## config.mk

```make
export PLATFORM = ihp-sg13g2
export DESIGN_NAME = spi_bus_arb
export DESIGN_NICKNAME = d
export VERILOG_FILES = /design/src/rtl/spi_bus_arb.sv
export SDC_FILE = /design/constraint.sdc
export NUM_CORES = 1
export LEC_CHECK = 0
export BUFFER_PORTS_ARGS = -buffer_cell sg13g2_buf_2
export CORE_MARGIN = 20
export CORE_UTILIZATION = 25
export DETAILED_ROUTE_END_ITERATION = 10
export GPL_TIMING_DRIVEN = 0
export PLACE_DENSITY = 0.45
export SLEW_MARGIN = 0
export SYNTH_ARGS = -nofsm -noshare
export SYNTH_HDL_FRONTEND = slang
export SYNTH_SLANG_ARGS = --single-unit
```

## constraint.sdc

```tcl
create_clock -name clk -period 1.5 [get_ports clk]
set_clock_uncertainty 0.05 [all_clocks]
set_input_delay 0 -clock clk [delete_from_list [all_inputs] [get_ports clk]]
set_output_delay 0 -clock clk [all_outputs]
set_load 0.005 [all_outputs]
```

## src/rtl/spi_bus_arb.sv

```systemverilog
// Two-requester arbiter sharing one SPI_mstr: one queued command per requester,
// round-robin grant, optional bus lock for multi-transaction sequences.
module spi_bus_arb #(
  parameter int GAP_CYCLES = 4,
  parameter int HOLD_MAX   = 64
) (
  input  logic        clk,
  input  logic        rst_n,
  input  logic        wrt0,
  input  logic        wrt1,
  input  logic [15:0] cmd0,
  input  logic [15:0] cmd1,
  input  logic        lock0,
  input  logic        lock1,
  output logic        done0,
  output logic        done1,
  output logic [15:0] rd_data0,
  output logic [15:0] rd_data1,
  output logic        ovr0,
  output logic        ovr1,
  output logic        ss0_n,
  output logic        ss1_n,
  output logic        busy,
  output logic        m_wrt,
  output logic [15:0] m_cmd,
  input  logic        m_done,
  input  logic [15:0] m_rd_data,
  input  logic        m_ss_n,
  output logic [1:0]  fsm_state
);

  typedef enum logic [1:0] {IDLE = 2'd0, XFER = 2'd1, GAP = 2'd2, HOLD = 2'd3} state_t;

  localparam logic [7:0] GAP_LAST  = 8'(GAP_CYCLES - 1);
  localparam logic [7:0] HOLD_LAST = 8'(HOLD_MAX - 1);

  state_t      state, state_nxt;
  logic [1:0]  pend, pend_nxt, accept;
  logic [15:0] cmdq0, cmdq1, m_cmd_q;
  logic        owner, last, hold, launch, sel, xfer_end, lock_own, route;
  logic [7:0]  cnt;

  // Handshake: a wrt is taken only when that requester has nothing queued and
  // nothing in flight; its own m_done cycle counts as no longer in flight.
  assign accept[0] = wrt0 && !pend[0] && !((state == XFER) && !owner && !m_done);
  assign accept[1] = wrt1 && !pend[1] && !((state == XFER) && owner && !m_done);

  assign xfer_end  = (state == XFER) && m_done;
  assign lock_own  = owner ? lock1 : lock0;
  assign route     = (state == XFER) || (state == GAP);
  assign busy      = (state != IDLE);
  assign fsm_state = state;
  assign m_wrt     = launch;
  assign m_cmd     = launch ? (sel ? cmdq1 : cmdq0) : m_cmd_q;
  assign ss0_n     = (route && !owner) ? m_ss_n : 1'b1;
  assign ss1_n     = (route && owner) ? m_ss_n : 1'b1;

  always_comb begin
    state_nxt = state;
    launch    = 1'b0;
    sel       = owner;
    case (state)
      IDLE: begin
        if (|pend) begin
          launch    = 1'b1;
          sel       = (&pend) ? ~last : pend[1];
          state_nxt = XFER;
        end
      end
      XFER: begin
        if (m_done) state_nxt = GAP;
      end
      GAP: begin
        if (cnt == GAP_LAST) state_nxt = hold ? HOLD : IDLE;
      end
      HOLD: begin
        // Only the locking owner may launch; the other pend waits untouched.
        if (pend[owner]) begin
          launch    = 1'b1;
          sel       = owner;
          state_nxt = XFER;
        end else if (cnt == HOLD_LAST) begin
          state_nxt = IDLE;
        end
      end
      default: state_nxt = IDLE;
    endcase
  end

  always_comb begin
    pend_nxt = pend | accept;
    if (launch) pend_nxt[sel] = 1'b0;
  end

  always_ff @(posedge clk or negedge rst_n) begin
    if (!rst_n) state <= IDLE;
    else        state <= state_nxt;
  end

  always_ff @(posedge clk or negedge rst_n) begin
    if (!rst_n) begin
      pend     <= 2'b00;
      cmdq0    <= '0;
      cmdq1    <= '0;
      m_cmd_q  <= '0;
      owner    <= 1'b0;
      last     <= 1'b1;
      hold     <= 1'b0;
      cnt      <= '0;
      done0    <= 1'b0;
      done1    <= 1'b0;
      rd_data0 <= '0;
      rd_data1 <= '0;
      ovr0     <= 1'b0;
      ovr1     <= 1'b0;
    end else begin
      pend <= pend_nxt;
      if (accept[0]) cmdq0 <= cmd0;
      if (accept[1]) cmdq1 <= cmd1;
      if (launch) begin
        owner   <= sel;
        m_cmd_q <= m_cmd;
      end
      // Counter restarts on every state change, so GAP and HOLD each count from 0.
      cnt   <= (state_nxt != state) ? 8'd0 : cnt + 8'd1;
      done0 <= xfer_end && !owner;
      done1 <= xfer_end && owner;
      if (xfer_end) begin
        if (owner) rd_data1 <= m_rd_data;
        else       rd_data0 <= m_rd_data;
        hold <= lock_own;
        last <= owner;
      end else if ((state == HOLD) && (state_nxt == IDLE)) begin
        hold <= 1'b0;
      end
      ovr0 <= wrt0 && !accept[0];
      ovr1 <= wrt1 && !accept[1];
    end
  end

endmodule

```

# After elaboration in Yosys (flattened, before gate mapping)
# Cells that the tools add are included.
# W data, S select, Z words.
[totals] register_bits=99 in_bits=56 output_inout_bits=58 elab_cells=90
[classes] add_sub_neg=1 n_lt_le_gt_ge=3 n_eq_ne=6 n_mux=26 bitwise=5 reduce_logical=34
[ops] operator="$mux W16" n=2
[ops] operator="$logic_and A1 B1 Y1" n=17
[ops] operator="$mux W2" n=7
[ops] operator="$mux W1" n=13
[ops] operator="$add A8 B1 Y8 const B" n=1
[ops] operator="$eq A8 B2 Y1 const B" n=1
[ops] operator="$eq A8 B6 Y1 const B" n=1
[ops] operator="$logic_not A1 Y1" n=8
[ops] operator="$mux W8" n=1
[ops] operator="$pmux W2 S4" n=1
[ops] operator="$reduce_and A2 Y1" n=3
[ops] operator="$eq A2 B2 Y1 const B" n=2
[ops] operator="$logic_not A2 Y1" n=2
[ops] operator="$lt A1 B2 Y1 const B" n=2
[ops] operator="$reduce_bool A2 Y1" n=2
[ops] operator="$and A2 B2 Y2" n=1
[ops] operator="$eq A2 B1 Y1 const B" n=1
[ops] operator="$ne A2 B2 Y1" n=1
[ops] operator="$not A1 Y1" n=2
[ops] operator="$not A2 Y2" n=1
[ops] operator="$or A2 B2 Y2" n=1
[ops] operator="$pmux W1 S2" n=1
[ops] operator="$reduce_or A2 Y1" n=1
[ops] operator="$demux W1 S1" n=1
[ops] operator="other kinds (2)" n=2

# Depth between registers and ports, before layout
# Gate-level depths: netlist of run 1.
[logic_depth] ltp_word=11 ltp_mapped=7 mapped_depth_nobuf=5

# Least setup slack after synthesis of run 1
# Ideal clock, no wire load.
[synth_path] kind="register to register" start="reg state[0], in the netlist fsm_state[0]" end="reg cmdq0[10]" setup_time_ns=0.122 t_arrival_ns=0.964 t_required_ns=1.328 setup_slack_ns=0.364 stages_incl_launch_ff=7 n_path_buf=2 synth_period_minus_slack_ns=1.136 cell_sequence="dfrbpq_1 buf_8 nand2b_1 nor3_1 nor3_2 buf_8 mux2_1"
[synth_between] elab_chain_cells=5
[synth_rtl] item="start, declared" line_no="37" text="state_t state, state_nxt;"
[synth_rtl] item="start signal, assigned" line_no="97" text="else state <= state_nxt;"
[synth_rtl] item="$eq A2 B1 Y1" line_no="45" text="assign accept[0] = wrt0 && !pend[0] && !((state == XFER) && !owner && !m_done);"
[synth_rtl] item="$logic_and A1 B1 Y1 (2 in series)" line_no="45"
[synth_rtl] item="$logic_not A1 Y1" line_no="45"
[synth_rtl] item="$logic_and A1 B1 Y1" line_no="45"
[synth_rtl] item="end signal, assigned" line_no="118" text="if (accept[0]) cmdq0 <= cmd0;"
[synth_rtl] item="end, declared" line_no="39" text="logic [15:0] cmdq0, cmdq1, m_cmd_q;"
# Every way passes these cells.
# A chain may end at the register's enable or synchronous reset.

# Worst setup path in the final report of run 1
[layout_path] start="reg state[0], in the netlist fsm_state[0]" end="out m_cmd[6]"
[layout_between] elab_chain_cells=4 word_cells_on_any_way=6 cone_classes="1 x eq/ne; 4 x mux; 1 x reduce/logical"
[layout_rtl] item="$logic_not A2 Y1" line_no="62" text="case (state)"
[layout_rtl] item="$mux W1"
[layout_rtl] item="$mux W16" line_no="54" text="assign m_cmd = launch ? (sel ? cmdq1 : cmdq0) : m_cmd_q;"
[layout_rtl] item="$mux W16 *" line_no="54"
[layout_rtl] item="end, declared" line_no="25" text="output logic [15:0] m_cmd,"
# Mark *: on every way between the ends. The rest lies on a longest branch, timed or not.

==> results.md, run 1 <==
* Critical Path End Type: output port
* Yosys warning total at 1
* WHS at 0.0597 ns
* Synth area leader: dfrbpq_1
* Critical Path Start Type: register
* GPL Wtd Cong at 0.558
* CTS tree: done
* Die W at 221 um
* Hold path start: lock1
* Clock Pin Slew Worst Setup and Hold Paths at 0.03 ns
* Most frequent cells in the layout: buf_2 (126), dfrbpq_1 (94), mux2_1 (66), buf_1 (54), dlygate4sd3_1 (52)
* Ys flop type: dfrbpq_1
* Static Leak at 1360 nW
* First-pass GRT wire length at 29,600 um
* Worst Hold Class: input port to register
* Number of global-route vias before repair at 4,183
* Metal4 track demand over resource at 0.228%
* Multi-input combinational cell area at 0.00290 mm2
* CP arrival at 1.44 ns
* Max cap viols at 0
* Avg Inst Size Synth at 21.9 um2
* Register area at 0.00486 mm2
* Synthesized area at 0.00816 mm2
* Cts bufs inserted at 17
* Core region area at 0.0321 mm2
* Failing checks: max-fanout violations
* Synth Register Bits at 99
* Critical Path Fanout Max at 8
* Clock Sinks at 99
* Worst-Margin Slew at 0.274 ns
* Via density per instance at 5.69
* Die Height at 221 um
* Post-synthesis net count at 428
* Drt first pass iters at 4
* Worst r2r src: fsm_state[0]
* Final cell count without fillers at 635
* Hold EP: hold
* Distinct cell type count after synthesis at 31
* 1st-iter DRT viols at 152
* Synth area leaders: dfrbpq_1 (59%), mux2_1 (15%), a22oi_1 (4.8%)
* Final Hold Viols at 0
* DRC viols at 0
* Tap cells at 0
* Reg-to-reg slack, setup at 0.09 ns
* Crit share post-route at 99.5%
* Placed cell count at 519
* Max Freq at 670 MHz
* Metal2 usage at 12.6%
* Worst EP required at 1.45 ns
* Cells after Synth at 372
* P per Cell Area at 1120 mW/mm2
* IO buf count at 113
* Top cell type's share of synthesized area at 59.4%
* Reg-to-reg endpoint: cmdq0[11]
* GRT Max-Usage Layer: Metal2
* Row count at 47
* Hold Path Depth at 5
* Worst-skew pair later-pin latency at 0.30 ns
* Worst IR Drop VDD at 0.0161 V
* Wirelength, routed at 19,900 um
* Max-slew headroom at 89.1%
* Initial antenna violation count at 0
* DR WL/cell at 31.3 um
* DP Wirelength at 15,100 um
* Final Max Slew Viols at 0
* Total global-route track usage at 5.54%
* FILL cells at 2,010
* CTS root buf: buf_8
* Layout area overhead at 44.6%
* Sequential fraction of the synthesis area at 59.4%
* Metal3 usage at 9.68%
* Fin crit period at 1.49 ns
* Unrepaired setup endpoints after global routing: yes
* Final setup vio count at 0
* Congestion Overflow GR at 0
* Max-fanout violation count at 1
* Max clock buf depth at 2
* Largest net degree at the start of global routing at 17
* Layout cell share with drive strength beyond 1 at 31.2%
* Die area at 0.0487 mm2
* Outcome: finished with violations
* Via count at 3,610
* Post-layout util at 36.8%
* Final ANT Viol Nets at 0
* N_diodes at 0
* Overall power at 13.2 mW
* Htree depth at 4
* Setup CP Type: register to output port
* Nets at 680
* I/O Pins at 114
* Reg2Reg Depth at 8
* Starting Density at 25.4%
* Commonest non-fill, non-tap cell in the layout: buf_2
==> timing repair <==
action / 4_1_cts / 5_1_grt
resized for setup: 65 / 15
setup buffers: 32 / 7
hold buffers: 52 / 0
pin swaps: 18 / 7
cloned: 0 / 0
endpoints found under the hold margin: 71 / 0
setup endpoints to repair: 74 / 37
==> flip-flops by register name, indices dropped and copies added, names as in the netlist, 2 cells and up <==
register	cells
fsm_state	2
m_cmd_q	16
cnt	8
pend	2
rd_data0	16
rd_data1	16
cmdq1	16
cmdq0	16
==> kinds of logic (layout without fill, tap and decap cells) <==
group / count (synthesis) / count (layout) / synth area share (%)
AO/OA/AOI/OAI: 79 / 79 / 9.86
XOR/XNOR: 5 / 5 / 0.890
buffers and inverters: 52 / 315 / 6.12
flip-flops: 99 / 99 / 59.4
multiplexers: 66 / 66 / 14.7
AND/OR/NAND/NOR: 71 / 71 / 9.01
==> synth_stat cells (5+ instances only) <==
master and n:
nand3_1 5, buf_2 6, buf_1 7, nor2_1 8
mux2_1 66, and3_1 17, nand2b_1 6, o21ai_1 20
dfrbpq_1 99, nor3_1 7, a22oi_1 36, inv_1 27
nand2_1 7, a21oi_1 18, buf_8 8
==> worst max-delay path by stage <==
stage | cells after the start | to | startpoint
detailed placement | 10 | rd_data1[7] | fsm_state[0]
CTS | 11 | m_cmd[5] | fsm_state[1]
global placement | 1 | cmdq0[9] | rst_n
global route | 10 | m_cmd[6] | fsm_state[0]
floorplan | 6 | cmdq0[10] | fsm_state[0]
finish | 10 | m_cmd[6] | fsm_state[0]
==> cell type report <==
type,instances,area share [%]
timing repair buffer,237,22.9
clock buffer,17,6.35
inverter,27,1.26
sequential,99,41.2
buffer,21,3.15
clock inverter,13,0.600
multi-input combinational,221,24.6
==> critical path, cell delays in order (launching register included) <==
cell and delay (ns):
dfrbpq_2 0.20, buf_16 0.08, nor2_2 0.11, a22oi_1 0.10, buf_2 0.12, buf_8 0.09, buf_16 0.08, buf_16 0.07
buf_16 0.07, a22oi_1 0.11, buf_2 0.11
==> metal layers <==
metal | up-vias | wire length, um | part of all wire [%]
Metal4 | 0 | 286 | 1.4
Metal2 | 1634 | 9990 | 50
Metal1 | 1938 | - | -
Metal5 | - | 0 | 0
Metal3 | 38 | 9590 | 48
==> through the flow <==
step	setup slack (ns)	cell area [um2]	setup TNS (ns)
2_1_floorplan	0.364	8160	0
3_3_place_gp	-0.0708	9180	-2.77
4_1_cts	-0.0486	11700	-0.268
3_5_place_dp	-0.427	9430	-12.21
5_1_grt	-0.130	11800	-1.18
6_report	0.00767	11800	0
==> power breakdown <==
| part | switching, mW | internal, mW | total, mW |
|---|---|---|---|
| logic | 2.19 | 2.81 | 5.00 |
| registers | 0.412 | 5.30 | 5.71 |
| clock network | 0.839 | 1.62 | 2.46 |
No activity file was read; power rests on OpenSTA's default activity.
==> inputs of run 2 (changes only) <==
--- a/config.mk
+++ b/config.mk
@@ -7,10 +7,10 @@
 export LEC_CHECK = 0
 export BUFFER_PORTS_ARGS = -buffer_cell sg13g2_buf_2
 export CORE_MARGIN = 20
-export CORE_UTILIZATION = 25
+export CORE_UTILIZATION = 54
 export DETAILED_ROUTE_END_ITERATION = 10
 export GPL_TIMING_DRIVEN = 0
-export PLACE_DENSITY = 0.45
+export PLACE_DENSITY = 0.84
 export SLEW_MARGIN = 0
 export SYNTH_ARGS = -nofsm -noshare
 export SYNTH_HDL_FRONTEND = slang
==> run 2 against run 1 <==
The run ends with max-fanout violations, negative setup slack unresolved. Worst hold slack better by 0.019 ns. Critical path depth grew 1. Clock power decreased by 39%. Combinational power rose by 2%. Register-to-register slack barely moved. Setup slack lost 0.12 ns.
==> results.md, run 2 (synthesis results as in run 1) <==
* Outcome: finished with violations
* Failing checks: max-fanout violations, negative setup slack
* Final Hold Viols at 0
* Number of global-route vias before repair at 4,012
* Fin worst setup slack at -0.108 ns
* Via count at 4,022
* CTS root buf: buf_4
* Layout cell share with drive strength beyond 1 at 30.2%
* Layout area overhead at 39.9%
* Static Leak at 302 nW
* Register area at 0.00486 mm2
* Max cap viols at 0
* Row count at 31
* DP Wirelength at 13,200 um
* Drt first pass iters at 5
* Most frequent cells in the layout: buf_2 (123), dfrbpq_1 (96), mux2_1 (66), buf_1 (56), dlygate4sd3_1 (53)
* DR WL/cell at 32.2 um
* Setup CP Type: register to output port
* First-pass GRT wire length at 29,700 um
* Die Height at 163 um
* Critical Path End Type: output port
* Metal2 usage at 28.5%
* I/O Pins at 114
* Clock Sinks at 99
* Max clock buf depth at 2
* Metal4 track demand over resource at 0.155%
* Wirelength, routed at 20,400 um
* FILL cells at 484
* CP arrival at 1.56 ns
* Commonest non-fill, non-tap cell in the layout: buf_2
* IO buf count at 113
* Total global-route track usage at 10.1%
* Clock Pin Slew Worst Setup and Hold Paths at 0.04 ns
* Worst IR Drop VDD at 0.0203 V
* Crit share post-route at 107%
* Metal3 usage at 13.5%
* Max Freq at 622 MHz
* Congestion Overflow GR at 0
* Final setup vio count at 15
* Placed Area at 0.00943 mm2
* Tap cells at 0
* Final cell count without fillers at 635
* Core region area at 0.0143 mm2
* P per Cell Area at 1080 mW/mm2
* Unrepaired setup endpoints after global routing: yes
* Post-layout util at 79.6%
* Via density per instance at 6.33
* GRT Max-Usage Layer: Metal2
* CTS tree: done
* Die W at 163 um
* Worst-skew pair later-pin latency at 0.34 ns
* Initial antenna violation count at 0
* Cts bufs inserted at 17
* Final Max Slew Viols at 0
* Worst-Margin Slew at 0.251 ns
* Final ANT Viol Nets at 0
* Max-fanout violation count at 1
* Max-slew headroom at 90.0%
* Die area at 0.0265 mm2
* Fin crit period at 1.61 ns
* Starting Density at 56.9%
* Worst slack, placed at -0.353 ns
* Overall power at 12.4 mW
* N_diodes at 0
* Critical Path Start Type: register
* Multi-input combinational cell area at 0.00289 mm2
* Largest net degree at the start of global routing at 17
* Placed cell count at 519
* Htree depth at 4
* Nets at 680
* 1st-iter DRT viols at 237
* Worst Hold Class: input port to asynchronous set/reset pin
* DRC viols at 0
* GPL Wtd Cong at 0.559
* Post-layout instance area at 0.0114 mm2
* Worst EP required at 1.45 ns
* Critical Path Fanout Max at 7
==> run 2: layout make-up <==
cell class                 count  area share [%]
inverter                      27            1.30
sequential                    99            42.5
clock inverter                13           0.620
buffer                        22            3.31
clock buffer                  17            3.43
multi-input combinational    221            25.3
timing repair buffer         236            23.5
==> run 2: layer usage <==
metal	wire (um)	vias to the layer above
Metal3	7750	169
Metal2	11600	1925
Metal5	0	-
Metal4	1100	0
Metal1	-	1928
==> run 2: timing repair <==
item                       in CTS  in global routing
setup endpoints to repair      66                 22
pin swaps                      24                  9
hold buffers                   51                  2
hold endpoints to repair       71                  1
resized for setup              58                 14
setup buffers                  22                 14
==> run 2: critical path: stages, from the launching register on <==
cell	delay [ns]
dfrbpq_2	0.19
buf_8	0.08
buf_16	0.07
and2_2	0.08
a22oi_1	0.11
buf_2	0.14
buf_8	0.09
buf_16	0.07
buf_1	0.09
a21oi_2	0.05
a22oi_1	0.13
buf_2	0.12
==> run 2: final timing paths <==
check | slack (ns) | cells after the start | endpoint | from
max | -0.11 | 11 | m_cmd[4] | fsm_state[1]
min | 0.08 | 2 | rd_data1[9] | rst_n
max reg2reg | 0.08 | 11 | rd_data1[10] | fsm_state[1]
min reg2reg | 0.26 | 2 | cnt[3] | cnt[3]
max in group asynchronous | 0.94 | 4 | ovr1 | rst_n
min in group clk | 0.16 | 4 | ss1_n | m_ss_n
==> run 2: metrics by stage <==
step / TNS [ns] / hold slack (ns)
floorplan: 0 / 0.0189
global placement: 0 / 0.139
detailed placement: -9.54 / 0.140
CTS: -0.381 / 0.00638
global route: -2.26 / 0.0680
finish: -0.840 / 0.0783
==> run 2: power breakdown <==
group	internal, mW	switching (mW)
registers	5.29	0.457
logic	2.73	2.37
clock network	0.831	0.681
==> inputs of run 3 (changes only) <==
--- a/config.mk
+++ b/config.mk
@@ -11,6 +11,7 @@
 export DETAILED_ROUTE_END_ITERATION = 10
 export GPL_TIMING_DRIVEN = 0
 export PLACE_DENSITY = 0.84
+export RECOVER_POWER = 50
 export SLEW_MARGIN = 0
 export SYNTH_ARGS = -nofsm -noshare
 export SYNTH_HDL_FRONTEND = slang
==> run 3 against run 2 <==
The flow still finishes with violations (max-fanout violations, negative setup slack). Sequential power is essentially flat. Non-clock buffer count is the same. Combinational power shrank 0.8%. Global-route usage is the same. Cell area shrank 0.35%. Critical path type unchanged. Largest cell class unchanged.
==> results.md, run 3 (synthesis results as in run 1) <==
* Max cap viols at 0
* Failing checks: max-fanout violations, negative setup slack
* Worst Hold Class: input port to asynchronous set/reset pin
* Largest net degree at the start of global routing at 17
* DP Wirelength at 13,200 um
* Crit share post-route at 107%
* Commonest non-fill, non-tap cell in the layout: buf_2
* Max Freq at 621 MHz
* Initial antenna violation count at 0
* Critical Path Fanout Max at 7
* Final Hold Viols at 0
* Via density per instance at 6.34
* Unrepaired setup endpoints after global routing: yes
* Cts bufs inserted at 17
* Total global-route track usage at 10.1%
* Worst EP required at 1.45 ns
* CTS root buf: buf_4
* Congestion Overflow GR at 0
* GPL Wtd Cong at 0.559
* Worst-Margin Slew at 0.255 ns
* 1st-iter DRT viols at 229
* Critical Path End Type: output port
* Post-route setup TNS at -0.916 ns
* DRC viols at 0
* Worst IR Drop VDD at 0.0202 V
* Final Max Slew Viols at 0
* Row count at 31
* WHS at 0.139 ns
* Worst-skew pair later-pin latency at 0.34 ns
* Clock Sinks at 99
* DR WL/cell at 32.2 um
* Wirelength, routed at 20,400 um
* Post-layout instance area at 0.0114 mm2
* CTS tree: done
* Critical Path Start Type: register
* Die Height at 163 um
* Setup CP Type: register to output port
* Die W at 163 um
* Final setup vio count at 16
* CP arrival at 1.56 ns
* Most frequent cells in the layout: buf_2 (101), dfrbpq_1 (96), buf_1 (78), mux2_1 (66), dlygate4sd3_1 (53)
* First-pass GRT wire length at 29,700 um
* Number of global-route vias before repair at 4,012
* Layout cell share with drive strength beyond 1 at 26.8%
* IO buf count at 113
* P per Cell Area at 1080 mW/mm2
* Fin worst setup slack at -0.110 ns
* Max-fanout violation count at 1
* Core region area at 0.0143 mm2
* Placed Area at 0.00943 mm2
* Max-slew headroom at 89.8%
* Final ANT Viol Nets at 0
* Die area at 0.0265 mm2
* Clock Pin Slew Worst Setup and Hold Paths at 0.04 ns
* N_diodes at 0
* Via count at 4,024
* Fin crit period at 1.61 ns
* Post-layout util at 79.3%
* Max clock buf depth at 2
* Static Leak at 301 nW
* Starting Density at 56.9%
* Tap cells at 0
* Layout area overhead at 39.4%
* I/O Pins at 114
* Nets at 680
* Drt first pass iters at 4
* Outcome: finished with violations
* Htree depth at 4
[run 3: cell count changes in the layout (fill, tap and decap cells not counted)]
cell,previous run,this run
buf_2,123,101
buf_1,56,78
[run 3: per-layer routing]
layer / part of all wire (%) / global-route usage (%) / vias up / routed length, um
Metal1: - / - / 1929 / -
Metal2: 57 / 28.5 / 1921 / 11600
Metal3: 38 / 13.5 / 174 / 7760
Metal4: 5.3 / 0.155 / 0 / 1080
Metal5: 0 / 0 / - / 0
[run 3: report_power, final]
part,internal (mW),switching [mW],total (mW)
Clock,0.831,0.680,1.51
Sequential,5.29,0.455,5.75
Combinational,2.68,2.38,5.06
Total,8.80,3.51,12.3
[run 3: stage by stage]
stage	setup slack (ns)	instances	power [mW]
after floorplan	0.364	372	7.93
after global placement	0.0218	485	9.29
after detailed placement	-0.353	519	9.58
after CTS	-0.0599	620	11.9
after global routing	-0.194	635	12.8
final	-0.110	635	12.3
[run 3: final timing paths]
check,start,endpoint,slack [ns],cells past startpoint
max,fsm_state[1],m_cmd[4],-0.11,11
min,rst_n,rd_data1[9],0.14,2
max reg2reg,fsm_state[1],rd_data1[10],0.08,11
min reg2reg,cnt[3],cnt[3],0.26,2
max in group asynchronous,rst_n,rd_data0[10],0.87,4
min in group clk,m_ss_n,ss1_n,0.16,4
[run 3: timing repair]
item	CTS	global route
endpoints found under the hold margin	71	1
resized for setup	58	14
pin swaps	24	9
endpoints found under the setup margin	66	22
hold buffers	51	2
setup buffers	22	14
[run 3: area by class of cell]
class                      instances  area, um2
clock inverter                    13       70.8
timing repair buffer             236       2640
buffer                            22        377
fill                             497       2970
multi-input combinational        221       2890
inverter                          27        149
sequential                        99       4860
clock buffer                      17        392
[run 3: critical path: stages, from the launching register on]
cell and delay (ns):
dfrbpq_2 0.19, buf_8 0.08, buf_16 0.07, and2_2 0.08
a22oi_1 0.11, buf_2 0.14, buf_8 0.09, buf_16 0.07
buf_1 0.09, a21oi_2 0.05, a22oi_1 0.13, buf_2 0.12
